File: src/rtl/pc_plus4.sv
// Registered next-sequential-PC incrementer for the RV32I fetch stage.
// Optional carry-out flag `wrap` is built in when PCPLUS4_WRAP_FLAG_EN is defined.
module pc_plus4 #(
  parameter int          XLEN = 32,
  parameter int unsigned INCR = 4
) (
  input  logic            clk,
  input  logic            rst_n,
  input  logic [XLEN-1:0] pc,
  output logic [XLEN-1:0] pcplus4
`ifdef PCPLUS4_WRAP_FLAG_EN
  ,
  output logic            wrap
`endif
);

`ifdef PCPLUS4_WRAP_FLAG_EN
  // Carry is kept as the extra top bit of the sum.
  logic [XLEN:0] sum;

  assign sum = {1'b0, pc} + (XLEN+1)'(INCR);

  always_ff @(posedge clk or negedge rst_n) begin
    if (!rst_n) begin
      pcplus4 <= '0;
      wrap    <= 1'b0;
    end else begin
      pcplus4 <= sum[XLEN-1:0];
      wrap    <= sum[XLEN];
    end
  end
`else
  logic [XLEN-1:0] sum;

  assign sum = pc + XLEN'(INCR);

  always_ff @(posedge clk or negedge rst_n) begin
    if (!rst_n) begin
      pcplus4 <= '0;
    end else begin
      pcplus4 <= sum;
    end
  end
`endif

endmodule

File: config.mk
export PLATFORM = asap7
export DESIGN_NAME = pc_plus4
export DESIGN_NICKNAME = d
export VERILOG_FILES = /design/src/rtl/pc_plus4.sv
export SDC_FILE = /design/constraint.sdc
export NUM_CORES = 1
export LEC_CHECK = 0
export BUFFER_PORTS_ARGS = -buffer_cell BUFx4_ASAP7_75t_R
export CAP_MARGIN = 20
export CELL_PAD_IN_SITES_DETAIL_PLACEMENT = 0
export CELL_PAD_IN_SITES_GLOBAL_PLACEMENT = 1
export CORE_MARGIN = 1
export CORE_UTILIZATION = 39
export CORNER = BC
export DETAILED_ROUTE_END_ITERATION = 7
export GPL_TIMING_DRIVEN = 0
export HOLD_SLACK_MARGIN = 10.0
export PLACE_DENSITY = 0.91
export SYNTH_ARGS = -nofsm -noshare
export SYNTH_HDL_FRONTEND = slang
export SYNTH_SLANG_ARGS = --single-unit
File: constraint.sdc
# times in ps, capacitances in fF
create_clock -name clk -period 205 [get_ports clk]
set_input_delay 20.5 -clock clk [delete_from_list [all_inputs] [get_ports clk]]
set_output_delay 20.5 -clock clk [all_outputs]
set_load 2 [all_outputs]
# == Yosys cells after proc, flatten, opt, wreduce, memory -nomap -nowiden ==
# Cells that the tools add are included.
# classes
n_addsub,1
# op_table
operator,count
32-bit by 3-bit adder with 32-bit output (second input constant),1
# word_totals
wordCells,2
regBits,32

# == Longest topological paths before layout ==
# Gate-level depths: netlist of run 1.
# logic_depth
word_depth,1
mapped_depth,5
ltp_nobuf,4

# == Least setup slack after synthesis of run 1 ==
# No wires, ideal clock.
# synth_path
kind,in2reg
start,input port pc[4]
end,register pcplus4[26]
setup_ps,14.7
arrival_time_ps,149.3
required_ps,190.3
setup_slack_ps,41.0
stages,5
path_buffers,1
path_cell_list,AND4x2 -> AND4x2 -> BUFx6f -> AND4x2 -> XOR2x2
# synth_between
elab_chain_len,1
# synth_rtl
item,line,text
start: declaration,9,"input logic [XLEN-1:0] pc,"
32-bit by 3-bit adder with 32-bit output,35,assign sum = pc + XLEN'(INCR);
named net sum[26],33,logic [XLEN-1:0] sum;
end signal: assignment,41,pcplus4 <= sum;
end: declaration,10,output logic [XLEN-1:0] pcplus4
# The timed path passes the listed nets, and every way through them passes these cells.

# == Worst setup path after layout of run 1 ==
# layout_path
start,input port pc[2]
end,register pcplus4[30]
# Same word-level chain as after synthesis.

==> results of run 1 <==
==> final cells by class <==
class,count,area (µm²),share of cell area [%]
plain buffers,2,0.2624,0.6912
clock buffers,8,0.6853,1.805
inverters,33,1.443,3.802
multi-input cells,72,9.696,25.54
flip-flops and latches,32,12.13,31.95
well taps,56,1.633,4.301
tie cells,32,1.400,3.687
repair buffers,121,10.72,28.23
==> power breakdown <==
group | internal, mW | total, mW | switching (mW)
combinational | 0.0782 | 0.132 | 0.0538
clock | 0.0669 | 0.143 | 0.0756
sequential | 0.199 | 0.203 | 0.00392
==> final timing paths <==
check / depth (start not counted) / start / to / slack, ps
min in group asynchronous: 3 / rst_n / pcplus4[11] / 23
max in group asynchronous: 3 / rst_n / pcplus4[1] / 156
hold / removal: 3 / pc[5] / pcplus4[5] / 15
setup / recovery: 8 / pc[2] / pcplus4[30] / 30
==> through the flow <==
| stage | cell area (µm²) | instances | hold slack, ps | worst slack [ps] | total power, mW |
|---|---|---|---|---|---|
| floorplan | 24.93 | 171 | 3.597 | 41.00 | 0.2500 |
| global placement | 33.20 | 292 | 26.77 | 15.29 | 0.3157 |
| detailed placement | 33.20 | 292 | 26.80 | 14.16 | 0.3166 |
| CTS | 37.97 | 356 | 14.08 | 32.84 | 0.4793 |
| global route | 37.97 | 356 | 12.86 | 29.95 | 0.4933 |
| finish | 37.97 | 356 | 14.87 | 29.51 | 0.4778 |
==> kinds of logic after synthesis <==
logic type | after synthesis | share of synthesized area [%]
flip-flops | 32 | 51.45
buffers and inverters | 35 | 7.236
other | 1 | 0.1855
XOR/XNOR | 29 | 20.35
AND/OR/NAND/NOR | 43 | 20.78
==> per-layer routing <==
metal  vias to the layer above  wire length (µm)  GRT usage, %
M5                           0                39         4.192
M7                           -                 0             0
M1                         728                 -             -
M2                         937               164         12.75
M3                         119               237         12.78
M6                           0                 0             0
M4                          48                35         2.095
==> layout by cell type (no fill, tap or decap), drive strengths merged <==
cell       synthesis  routed
NAND2              6       6
DFFASRHQN         32      32
AND5              13      13
TIEHI              1      32
AND4              15      15
XNOR2              6       6
BUF                2     131
AND3               7       7
AND2               2       2
XOR2              23      23
INV               33      33
==> cells in the mapped netlist (all sizes together) <==
| cell | n | area, µm² |
|---|---|---|
| XNOR2 | 6 | 0.9623 |
| AND2 | 2 | 0.2333 |
| TIEHI | 1 | 0.04374 |
| XOR2 | 23 | 3.835 |
| AND4 | 15 | 1.662 |
| DFFASRHQN | 32 | 12.13 |
| AND5 | 13 | 1.866 |
| NAND2 | 6 | 0.5249 |
| INV | 33 | 1.443 |
| BUF | 2 | 0.2624 |
| AND3 | 7 | 0.6124 |
==> worst min-delay path, cell delays in order <==
cell    delay, ps
BUFx2          10
BUFx4          17
XOR2x2         18
==> key figures, run 1 <==
Outcome
  • Status: finished, final reports clean

GRT
  • Gr ovfl total: 0
  • Vias in the first global route: 1781
  • First-pass GRT wire length: 790 µm
  • GRT Overall Usage: 6.464%
  • Largest net degree at the start of global routing: 33

Power and ir drop
  • LEAKAGE: 20.14 nW
  • Pwr/cell area: 12580 mW/mm²
  • Peak VDD IR: 0.002573 V

Placement
  • Number of buffers added on ports: 65
  • GPL Wtd Cong: 0.4971
  • Hpwl dp: 357.5 µm

Detailed routing
  • DR pass1 iterations: 2
  • Vias per cell: 5.146
  • Initial DRC Count: 38
  • DRC violations left: 0
  • WL per Instance: 1.337 µm
  • Antenna-violating nets left: 0
  • Wirelength, routed: 476 µm
  • Via count: 1832

Yosys
  • Syn Inst Count: 140
  • Synthesis Warnings: 1
  • Register bit total from synthesis: 32
  • Synth cell types: 16
  • Post-synthesis sequential area ratio: 51.45%
  • Cell area after synthesis: 23.58 µm²
  • Mean Syn Cell Area: 0.1684 µm²

Final layout
  • Top flop regs: pcplus4 (32)
  • Ant diodes: 0
  • Area grow syn2layout: 61.04%
  • # fillers: 317
  • Final #Nets: 333
  • Final design utilization: 65.04%
  • Top reg by flops: pcplus4
  • Max FFs per register: 32
  • Fraction of layout cells with a size suffix above 1: 54.33%

Timing
  • Worst slew pin tran: 103.3 ps
  • Final worst-path cycle share: 85.61%
  • Achievable Freq: 5.698 GHz
  • Slew Limit Fails: 0
  • Final Critical Period: 175.5 ps
  • Final setup TNS: 0 ps
  • Max_slew headroom: 67.72%
  • Setup violators final: 0
  • Final hold violation count: 0
  • RSZ-0062 raised after global routing: no

Floorplan
  • Initial Util: 40.39%
  • Row count: 28
  • Ports: 66
  • Die area: 95.55 µm²
  • Die height: 9.775 µm
  • Die Width: 9.775 µm
  • Core footprint: 58.38 µm²

Critical path
  • Nature of the critical path endpoint: flip-flop
  • Ordered list of cells on the worst path: BUFx2, BUFx4, AND4x2, AND4x2, BUFx6f, AND5x1, XOR2x1, BUFx2
  • Crit path launch type: primary input
  • Worst EP arrival: 199 ps
  • CP required: 229 ps
  • CP max FO: 10
  • Crit-path max cell delay: 35 ps
  • CP delay by family, top: simple AND/OR/NAND/NOR gates
  • CP max-delay cell: AND4x2
  • Crit Path Category: in2reg
  • Critical path buffers and inverters: 4

Clocking
  • Post-CTS setup buffers: 0
  • CTS resizes: 0
  • Clock transition at path regs: 20 ps
  • # clock sinks: 32
  • Clock Tree Root: BUFx2
  • CTS tree: done
  • Clock buffer depth: 2
  • CTS H-tree lvls: 2
  • CTS Hold Bufs: 56
  • Total CTS buffers: 5

Run
  • Max Cap Viol: 0

Hold path
  • HP Class: in2reg
Note: power is estimated with default switching activity, not from simulation.
==> run 2, diff against run 1 <==
Settings changed: BUFFER_PORTS_ARGS -buffer_cell BUFx4_ASAP7_75t_R to -buffer_cell BUFx2_ASAP7_75t_R, GPL_ROUTABILITY_DRIVEN from default to 0.
==> key figures, run 2 (synthesis gave the netlist of run 1 again) <==
Floorplan
  • Die height: 9.775 µm (unchanged)
  • Row count: 28 (unchanged)
  • Die area: 95.55 µm² (unchanged)
  • Initial Util: 40.39% (unchanged)
  • Core footprint: 58.38 µm² (unchanged)
  • Ports: 66 (unchanged)
  • Die Width: 9.775 µm (unchanged)

Critical path
  • Crit Path Category: in2reg
  • Critical path buffers and inverters: 4 (unchanged)
  • CP max FO: 10 (unchanged)
  • Ordered list of cells on the worst path: BUFx2, BUFx2, AND4x2, AND4x2, BUFx6f, AND5x1, XOR2x1, BUFx2
  • CP required: 227 ps (-2 ps)
  • Most used cell, CP: BUFx2
  • CP delay by family, top: simple AND/OR/NAND/NOR gates
  • Nature of the critical path endpoint: flip-flop
  • Worst EP arrival: 199 ps (about the same)
  • Crit path launch type: primary input
  • CP max-delay cell: AND4x2
  • Crit-path max cell delay: 35 ps (about the same)

Placement
  • Setup WS pre-CTS: 15.44 ps (+1.276 ps)
  • Hpwl dp: 351 µm (-1.8%)
  • Cell Area, Placed: 31.30 µm² (-5.7%)
  • Number of buffers added on ports: 65 (unchanged)

Clocking
  • CTS tree: done
  • Clock transition at path regs: 21 ps (about the same)
  • # clock sinks: 32 (unchanged)
  • Total CTS buffers: 5 (unchanged)
  • Clock Tree Root: BUFx2
  • Clock buffer depth: 2 (unchanged)
  • CTS resizes: 0 (unchanged)
  • CTS H-tree lvls: 2 (unchanged)

GRT
  • Gr ovfl total: 0 (unchanged)
  • Largest net degree at the start of global routing: 33 (unchanged)
  • Vias in the first global route: 1822 (+2.3%)
  • First-pass GRT wire length: 782 µm (-1.0%)
  • GRT Overall Usage: 6.316% (-0.15 points)

Timing
  • RSZ-0062 raised after global routing: no
  • Final worst-path cycle share: 86.23% (+0.62 points)
  • Final worst setup slack: 28.23 ps (-1.275 ps)
  • Max_slew headroom: 69.00% (+1.3 points)
  • Worst slew pin tran: 99.20 ps (-4.091 ps)
  • Slew Limit Fails: 0 (unchanged)
  • Worst hold slack: 11.92 ps (-2.942 ps)
  • Final setup TNS: 0 ps (unchanged)
  • Final Critical Period: 176.8 ps (+1.275 ps)
  • Setup violators final: 0 (unchanged)
  • Final hold violation count: 0 (unchanged)
  • Achievable Freq: 5.657 GHz (-0.72%)

Final layout
  • Top reg by flops: pcplus4
  • Area grow syn2layout: 54.05%
  • Final #Nets: 336 (+0.90%)
  • Ant diodes: 0 (unchanged)
  • Max FFs per register: 32 (unchanged)
  • Fraction of layout cells with a size suffix above 1: 54.64% (+0.30 points)
  • Final std cell area, no fill: 36.32 µm² (-4.3%)
  • # fillers: 302 (-4.7%)
  • Most frequent cells in the layout: BUFx2 (129), INVx1 (33), DFFASRHQNx1 (32), TIEHIx1 (32), XOR2x2 (13)
  • Multi-input gate area: 9.696 µm² (unchanged)
  • Top flop regs: pcplus4 (32)
  • Commonest non-fill, non-tap cell in the layout: BUFx2
  • Area taken by flip-flops and latches: 12.13 µm² (unchanged)

Detailed routing
  • Vias per cell: 5.159 (+0.26%)
  • Routed wl M3: 236 µm (-0.42%)
  • Antenna-violating nets left: 0 (unchanged)
  • Initial DRC Count: 32 (-16%)
  • WL per Instance: 1.318 µm (-1.4%)
  • Via count: 1847 (+0.82%)
  • M2 WL: 152 µm (-7.3%)
  • DRC violations left: 0 (unchanged)
  • Wirelength, routed: 472 µm (-0.84%)
  • M4 wire len: 39 µm (+11%)
  • DR pass1 iterations: 3 (+1)

Run
  • Max Cap Viol: 0 (unchanged)

Power and ir drop
  • Clock share of power: 31.8% (+2.0 points)
  • Net Sw Frac: 27.84% (-0.057 points)
  • Pwr/cell area: 12880 mW/mm² (+2.3%)
  • Int Pwr: 337.5 µW (-2.0%)
  • Switching power: 130.2 µW (-2.3%)
  • LEAKAGE: 18.21 nW (-9.6%)
  • Peak VDD IR: 0.003333 V (+30%)
  • Combinational Power Share: 24.7% (-2.9 points)
  • Reg power frac: 43.5% (+1.0 points)

Hold path
  • HP Class: in2reg

Outcome
  • Status: finished, final reports clean
## run 2: changes by cell type in the layout (fill, tap and decap cells not counted)
cell	change
BUFx2	+66
BUFx8	+1
BUFx4	-65
## run 2: path summary, 6_finish.rpt
check,slack (ps),start,depth (start not counted),end
setup / recovery,28,pc[2],8,pcplus4[28]
hold / removal,12,pc[29],3,pcplus4[29]
max in group asynchronous,161,rst_n,3,pcplus4[18]
min in group asynchronous,21,rst_n,3,pcplus4[9]
## run 2: through the flow
step                      power [mW]  utilization [%]  std cells
after floorplan               0.2500                -        171
after global placement        0.2982            53.62        292
after detailed placement      0.2989            53.62        292
after CTS                     0.4690            61.96        356
after global routing          0.4827            62.21        358
final                         0.4677            62.21        358
## run 2: power by group through the flow
stage	clock network, mW	registers (mW)	logic, mW
floorplan	0	0.208	0.0417
global placement	0	0.209	0.0896
detailed placement	0	0.209	0.0902
CTS	0.151	0.203	0.115
global route	0.158	0.204	0.121
finish	0.149	0.203	0.115
## run 2: final cells by class
class,count,area share [%]
well taps,56,4.496
inverters,33,3.974
clock buffers,7,1.967
tie cells,32,3.854
multi-input cells,72,26.70
repair buffers,124,24.89
plain buffers,2,0.7226
flip-flops and latches,32,33.40
## run 2: routing by layer
| layer | part of all wire, % | global-route usage (%) | vias to the layer above |
|---|---|---|---|
| M4 | 8.3 | 2.053 | 43 |
| M1 | - | - | 736 |
| M7 | 0 | 0 | - |
| M6 | 0 | 0 | 0 |
| M3 | 50 | 12.49 | 133 |
| M2 | 32 | 12.22 | 935 |
| M5 | 9.3 | 4.367 | 0 |
## run 2: what timing repair did
item / in CTS / in global routing
hold buffers: 57 / 2
endpoints found under the hold margin: 64 / 2
setup buffers: 0 / 0
